[src/rtl/sha2_pkg.sv]
// Shared definitions for the SHA-2 round-state engine.
//   rstate_e      : block-level FSM state encoding
//   SHA256_* /
//   SHA512_*      : word widths, round counts and initial hash values
//   rounds_for()  : round count matching a given word width
package sha2_pkg;

  typedef enum logic [1:0] {
    IDLE  = 2'd0,
    ROUND = 2'd1,
    FINAL = 2'd2,
    DONE  = 2'd3
  } rstate_e;

  localparam int SHA256_W      = 32;
  localparam int SHA512_W      = 64;
  localparam int SHA256_ROUNDS = 64;
  localparam int SHA512_ROUNDS = 80;

  // H0 in the MSBs, H7 in the LSBs, matching the init_hash port layout.
  localparam logic [8*SHA256_W-1:0] SHA256_IV = {
    32'h6a09e667, 32'hbb67ae85, 32'h3c6ef372, 32'ha54ff53a,
    32'h510e527f, 32'h9b05688c, 32'h1f83d9ab, 32'h5be0cd19
  };

  localparam logic [8*SHA512_W-1:0] SHA512_IV = {
    64'h6a09e667f3bcc908, 64'hbb67ae8584caa73b,
    64'h3c6ef372fe94f82b, 64'ha54ff53a5f1d36f1,
    64'h510e527fade682d1, 64'h9b05688c2b3e6c1f,
    64'h1f83d9abfb41bd6b, 64'h5be0cd19137e2179
  };

  function automatic int rounds_for(input int word_w);
    return (word_w == SHA256_W) ? SHA256_ROUNDS : SHA512_ROUNDS;
  endfunction

endpackage

[src/rtl/sha2_var_rotate.sv]
// One SHA-2 round applied to the working variables (purely combinational).
//   vars     : current {a,b,c,d,e,f,g,h}, a in the MSBs
//   t1, t2   : round terms from the T1/T2 datapath
//   vars_nxt : {a..h} after the round; sums wrap modulo 2^WORD_W
module sha2_var_rotate #(
  parameter int WORD_W = 64
) (
  input  logic [8*WORD_W-1:0] vars,
  input  logic [WORD_W-1:0]   t1,
  input  logic [WORD_W-1:0]   t2,
  output logic [8*WORD_W-1:0] vars_nxt
);

  // Word 7 is a, word 0 is h.
  logic [7:0][WORD_W-1:0] v;
  logic [7:0][WORD_W-1:0] n;

  assign v = vars;

  always_comb begin
    n[7] = t1 + t2;     // a
    n[6] = v[7];        // b <= a
    n[5] = v[6];        // c <= b
    n[4] = v[5];        // d <= c
    n[3] = v[4] + t1;   // e <= d + T1
    n[2] = v[3];        // f <= e
    n[1] = v[2];        // g <= f
    n[0] = v[1];        // h <= g
  end

  assign vars_nxt = n;

endmodule

[src/rtl/sha2_round_state.sv]
// SHA-2 working-variable engine (SHA-256 with WORD_W=32/ROUNDS=64,
// SHA-512 with WORD_W=64/ROUNDS=80).
// Holds a..h and the chaining hash H0..H7, applies one round per accepted
// (T1,T2) beat, then does the feed-forward add and offers the digest.
//
// Optional build macro: SHA2_RSTATE_DBG_EN adds output round_idx (= round
// counter); without it the port does not exist.
//
// Ports
//   clk, rst_n                 clock / async active-low reset
//   start, load_iv, init_hash  block start (IDLE only); load IV or chain H
//   init_ready                 high in IDLE
//   abort                      cancel to IDLE from any state, H and a..h kept
//   rnd_valid/t1/t2/ready      round beat handshake (ready in ROUND)
//   state_out                  current {a..h}, feeds the T1/T2 datapath
//   digest, digest_valid/ready digest handshake (valid in DONE)
//   busy                       state != IDLE
module sha2_round_state
  import sha2_pkg::*;
#(
  parameter int WORD_W = 64,
  parameter int ROUNDS = 80,
  localparam int CNT_W = $clog2(ROUNDS)
) (
  input  logic                clk,
  input  logic                rst_n,
  input  logic                start,
  input  logic                load_iv,
  input  logic [8*WORD_W-1:0] init_hash,
  output logic                init_ready,
  input  logic                abort,
  input  logic                rnd_valid,
  input  logic [WORD_W-1:0]   rnd_t1,
  input  logic [WORD_W-1:0]   rnd_t2,
  output logic                rnd_ready,
  output logic [8*WORD_W-1:0] state_out,
  output logic [8*WORD_W-1:0] digest,
  output logic                digest_valid,
  input  logic                digest_ready,
`ifdef SHA2_RSTATE_DBG_EN
  output logic [CNT_W-1:0]    round_idx,
`endif
  output logic                busy
);

  rstate_e                state;
  rstate_e                state_nxt;
  logic [7:0][WORD_W-1:0] hash;      // H0 in word 7
  logic [7:0][WORD_W-1:0] vars;      // a in word 7
  logic [7:0][WORD_W-1:0] hash_ff;   // H + a..h, feed-forward result
  logic [8*WORD_W-1:0]    vars_rot;
  logic [8*WORD_W-1:0]    blk_iv;
  logic [CNT_W-1:0]       cnt;
  logic                   beat;
  logic                   last_beat;

  assign beat      = rnd_valid && (state == ROUND);
  assign last_beat = beat && (cnt == CNT_W'(ROUNDS - 1));

  // Chaining simply re-uses the held H as the starting value.
  assign blk_iv = load_iv ? init_hash : hash;

  sha2_var_rotate #(
    .WORD_W (WORD_W)
  ) u_rotate (
    .vars     (vars),
    .t1       (rnd_t1),
    .t2       (rnd_t2),
    .vars_nxt (vars_rot)
  );

  for (genvar gi = 0; gi < 8; gi++) begin : g_ff
    assign hash_ff[gi] = hash[gi] + vars[gi];
  end

  // ---------------------------------------------------------------- FSM
  always_ff @(posedge clk or negedge rst_n) begin
    if (!rst_n) state <= IDLE;
    else        state <= state_nxt;
  end

  always_comb begin
    state_nxt = state;
    if (abort) begin
      state_nxt = IDLE;
    end else begin
      unique case (state)
        IDLE:    if (start)        state_nxt = ROUND;
        ROUND:   if (last_beat)    state_nxt = FINAL;
        FINAL:                     state_nxt = DONE;
        DONE:    if (digest_ready) state_nxt = IDLE;
        default:                   state_nxt = IDLE;
      endcase
    end
  end

  always_comb begin
    init_ready   = (state == IDLE);
    rnd_ready    = (state == ROUND);
    digest_valid = (state == DONE);
    busy         = (state != IDLE);
  end

  // ----------------------------------------------------------- datapath
  // abort only clears the round counter; H and a..h stay as they were so
  // the caller can inspect or chain from them.
  always_ff @(posedge clk or negedge rst_n) begin
    if (!rst_n) begin
      hash <= '0;
      vars <= '0;
      cnt  <= '0;
    end else if (abort) begin
      cnt  <= '0;
    end else begin
      unique case (state)
        IDLE: begin
          if (start) begin
            hash <= blk_iv;
            vars <= blk_iv;
            cnt  <= '0;
          end
        end
        ROUND: begin
          if (beat) begin
            vars <= vars_rot;
            cnt  <= cnt + CNT_W'(1);
          end
        end
        FINAL:   hash <= hash_ff;
        default: ;
      endcase
    end
  end

  assign state_out = vars;
  assign digest    = hash;

`ifdef SHA2_RSTATE_DBG_EN
  assign round_idx = cnt;
`endif

endmodule

[config.mk]
export PLATFORM = ihp-sg13g2
export DESIGN_NAME = sha2_round_state
export DESIGN_NICKNAME = d
export VERILOG_FILES = /design/src/rtl/sha2_pkg.sv /design/src/rtl/sha2_var_rotate.sv /design/src/rtl/sha2_round_state.sv
export SDC_FILE = /design/constraint.sdc
export NUM_CORES = 2
export LEC_CHECK = 0
export ABC_AREA = 1
export BUFFER_PORTS_ARGS = -buffer_cell sg13g2_buf_1
export CORE_UTILIZATION = 50
export CTS_BUF_LIST = sg13g2_buf_2
export DETAILED_ROUTE_END_ITERATION = 10
export PLACE_DENSITY = 0.71
export SYNTH_ARGS = -nofsm -noshare
export SYNTH_HDL_FRONTEND = slang
export SYNTH_SLANG_ARGS = --single-unit
[constraint.sdc]
create_clock -name clk -period 4.5 [get_ports clk]
set_input_delay 0.9 -clock clk [delete_from_list [all_inputs] [get_ports clk]]
set_output_delay 0.9 -clock clk [all_outputs]
set_load 0.02 [all_outputs]
Word level (Yosys, flattened, before mapping). Cells that the tools add are included.

Register bits: 1033. Bits of input ports: 647. Output and inout bits: 1028. Word-level logic and storage cells: 65.

Add/sub/neg operators: 11. Eq/ne operators: 10. Mux-type cells: 14. Bitwise gates (word level): 1. Reduce and logical (&&, ||, !) cells: 11.

Operator list (number): case mux 512 bit (2 select lines) (2); 2-to-1 mux 512 bit (3); adder 64 bit (10); 2-to-1 mux 7 bit (3); case mux 7 bit (2 select lines) (1); inequality test 3 x 2 -> 1 bit (second input constant) (4); AND reduction 3 bit (3); 2-to-1 mux 2 bit (4); case mux 2 bit (4 select lines) (1); adder 7 x 1 -> 7 bit (second input constant) (1); equality test 7 bit (second input constant) (1); nonzero test 2 bit (3); equality test 2 bit (second input constant) (2); AND reduction 4 bit (1); nonzero test 3 bit (1); equality test 2 x 1 -> 1 bit (second input constant) (1); logical AND 1 bit (2); zero test 2 bit (1); inequality test 2 x 1 -> 1 bit (second input constant) (1); inequality test 2 bit (second input constant) (1); inverter 1 bit (1).

Depth between registers and ports, before layout.
Word-level depth: 6. Depth in mapped cells: 51.

Hierarchy. A second synthesis with hierarchy kept.

Cell total of the unflattened synthesis: 14146. Area, all modules: 160219.3 um^2.

Modules (own cells, without submodules): sha2_round_state (times used 1, cells an instance 12430, area each 146032.5 um^2, sequential area each 50605.4 um^2); sha2_var_rotate (times used 1, cells an instance 1716, area each 14186.8 um^2, sequential area each 0.0 um^2).

Least setup slack after synthesis. Ideal clock, no wire load.

Path kind: input -> register. Start point: input rnd_t1[0]. End point: register vars, in the netlist state_out[508]. Arrival: 3.599 ns. Slack: 0.782 ns. Stages: 49. Buffers on the path: 4. Cell sequence: buf_8 nand2_2 o21ai_1 inv_1 a21oi_2 inv_2 nand2_2 nand3_1 nand2b_2 nand3_1 nand2b_2 nand3_1 nand2b_2 nand2_1 nand2b_2 nand2_1 nand2b_2 nand2_1 [13 not listed] nand2b_2 nand2_1 nand2b_2 buf_8 nand2_2 nand2_2 nand3_1 buf_4 o21ai_1 nand2_2 nand2_2 nand2_2 nand2_2 nand2_2 nand3_1 nand3_1 nand2_1 nand2_1.

Word-level cells in the longest chain between the ends: 3.

RTL lines: from (decl) (line sha2_round_state.sv:33) `input logic [WORD_W-1:0] rnd_t1,`; adder 64 bit (line sha2_var_rotate.sv:21) `n[7] = t1 + t2;`; 2-to-1 mux 512 bit (line sha2_round_state.sv:124) `if (beat) begin`; case mux 512 bit (2 select lines) (line sha2_round_state.sv:115) `unique case (state)`; to (signal assigned) (line sha2_round_state.sv:119) `vars <= blk_iv;`; to (signal assigned) (line sha2_round_state.sv:125) `vars <= vars_rot;`; to (decl) (line sha2_round_state.sv:49) `logic [7:0][WORD_W-1:0] vars;`.

Every way passes these cells. The select of a mux whose other input is x is not followed. A chain may end at the register's enable or synchronous reset.

Worst setup path after layout.
Start point: register vars, in the netlist state_out[257]. End point: register vars, in the netlist state_out[253].

Word-level cells in the longest chain between the ends: 3.

RTL lines: adder 64 bit (line sha2_var_rotate.sv:25) `n[3] = v[4] + t1;`; 2-to-1 mux 512 bit (line sha2_round_state.sv:124); case mux 512 bit (2 select lines) (line sha2_round_state.sv:115).

Every way passes these cells. The select of a mux whose other input is x is not followed.

==> results_dict.tcl <==
set metrics [dict create \
    status "finished with violations" \
    violations "fanout limit" \
    synth_top_area_cell "dfrbpq_1" \
    synth_common_cells "nand2_1 (2137), a21oi_1 (1874), o21ai_1 (1821)" \
    grt_pass1_vias 96800 \
    htreeDepth 6 \
    drive_gt1_share_pct 8.32 \
    via_per_inst 6.54 \
    wl_metal4_um 77200 \
    syn_area_per_cell_um2 11.3 \
    finalClockSkew_ns 0.0903 \
    critPathMaxStageDelay_ns 0.40 \
    slew_headroom_pct 72.1 \
    io_buffers 1674 \
    dieArea_um2 362000 \
    core_area_um2 319000 \
    rr_worst_depth 44 \
    slew_violations 0 \
    hp-class "in -> reg" \
    start_kind "register" \
    wl_um 603000 \
    ys_seq_elements 1033 \
    yosysUniqueCellTypes 36 \
    taps 0 \
    numCtsBuffers 344 \
    power_uw 58500 \
    cp_common_cell "nand2_2" \
    cts_tree "done" \
    pre_cts_ws_ns 0.0787 \
    post_cts_resized 0 \
    nets 16900 \
    dr.first_iter.drc_count 11100 \
    crit_required_ns 5.34 \
    clock_path_buffers 4 \
    syn_inst 14200 \
    grt_max_degree 17 \
    worst-setup-path-type "reg -> reg" \
    metal2_length_um 254000 \
    hold_depth 5 \
    worst_slack_ns 0.621 \
    stdcell_count 16500 \
    post-synth-top-area-fraction_pct 31.5 \
    p_leak_uw 9.45 \
    rsz0062_at_grt "false" \
    wire_per_inst_um 36.6 \
    start_util_pct 50.4 \
    yosysMostFrequentCell "nand2_1" \
    fill_cells 19800 \
    path_clk_slew_ns 0.07 \
    drc 0 \
    crit_fanout 6 \
    cts_num_sinks 1033 \
    synthTopCellsByArea "dfrbpq_1 (32%), a21oi_1 (11%), o21ai_1 (10%)" \
    area_growth_pct 9.36 \
    vdd_drop_max_v 0.0174 \
    die_h_um 602 \
    synthFlopType "dfrbpq_1" \
    dr_wl_metal3_um 264000 \
    grt_pass1_wl_um 817000 \
    ant_nets 0 \
    vias 108000 \
    die_width_um 602 \
    worst_pin_slew_ns 0.700 \
    dpl.hpwl_um 519000 \
    gp_congestion 0.674 \
    placedCellCount 15900 \
    cts_root_buffer "buf_2" \
    rows 149 \
    setup_tns_ns 0 \
    cellPowerDensity_nw_per_um2 333 \
    drt_pass1_iterations 7 \
    crit_path_end_kind "register" \
    syn_nets 14800 \
    grt_overflow 0 \
    finalHoldViolations 0 \
    maxCapViolations 0 \
    fin_util_pct 55.1 \
    fin_crit_ns 3.88 \
    drv_fanout 1 \
    cp_data_arrival_time_ns 4.72 \
    fin_crit_sh_pct 86.2 \
    yosysWarnings 1 \
    antenna_found_initial 87 \
    seq_area_frac_synth_pct 31.5 \
    num_io_pins 1675 \
    max_freq_mhz 258 \
    setup_viol 0 \
    track_usage_pct 20.4 \
    crit_slowest_cell "dfrbpq_1" \
    synth_area_um2 161000 \
    clock_latency_ns 1.01 \
]
[worst paths after layout]
path	startpoint	endpoint	slack [ns]
min	init_hash[80]	state_out[80]	0.24
min reg2reg	cnt[3]	cnt[3]	0.31
max reg2reg	state_out[257]	state_out[253]	0.62
min in group asynchronous	rst_n	digest[401]	0.65
max	state_out[257]	state_out[253]	0.62
max in group asynchronous	rst_n	digest[364]	2.89
[layout by cell type (no fill, tap or decap), drive strengths merged]
cell         instances
a221oi              46
xnor2               47
nand3              526
nor3                47
nand3b              59
a22oi              282
xor2                14
nor4                 1
and2               122
nor2b              543
a21o                52
inv               1933
o21ai             1821
nand2b             365
or2                  3
antennanp           35
buf               3091
nand2             2786
and3                 1
a21oi             1886
mux2                23
dfrbpq            1033
nand4                5
nor2              1755
dlygate4sd3         10
[power breakdown]
part / internal [uW] / total, uW / switching [uW]
registers: 18100 / 22700 / 4580
logic: 9550 / 31200 / 21600
clock network: 1710 / 4630 / 2910
total: 29400 / 58500 / 29100
[per-stage QoR]
| step | instance area, um2 | hold slack, ns |
|---|---|---|
| after floorplan | 161000 | 0.273 |
| after global placement | 171000 | 0.288 |
| after detailed placement | 171000 | 0.293 |
| after CTS | 175000 | 0.0226 |
| after global routing | 176000 | 0.00374 |
| final | 176000 | 0.239 |
[logic make-up after synthesis]
family	share of synthesized area, %
simple gates	31.8
flops	31.5
buf+inv	12.1
compound gates	23.7
xor+xnor	0.551
mux	0.269
[timing repair]
action                    CTS  global route
hold buffers                0            10
setup buffers               0             0
hold endpoints to repair    0            11
[registers in the layout, summed over array words and instances (netlist names)]
signal / cells
digest: 512
state_out: 512
cnt: 7
state: 2
[per-layer routing]
layer | vias up | part of all wire [%] | GRT usage [%]
Metal1 | 50700 | - | -
Metal2 | 50100 | 42 | 45.8
Metal3 | 6470 | 44 | 32.4
Metal4 | 421 | 13 | 4.17
Metal5 | - | 1.3 | 0.730
[layout make-up]
type                            count  area, um2  share of cell area, %
Antenna cell                       35        191                  0.108
Clock buffer                      365       3310                   1.88
Clock inverter                    148        887                  0.505
Inverter                         1785      10000                   5.69
Multi-Input combinational cell  10400      90500                   51.5
Sequential cell                  1033      50600                   28.8
Timing Repair Buffer             2736      20200                   11.5
[worst max-delay path: cells and delay by family, from the launching register on]
kind / cells / cell delay (ns)
simple gates: 37 / 2.46
xor+xnor: 1 / 0.19
flops: 1 / 0.40
buf+inv: 2 / 0.07
compound gates: 4 / 0.67
Note: power is estimated with default switching activity, not from simulation.
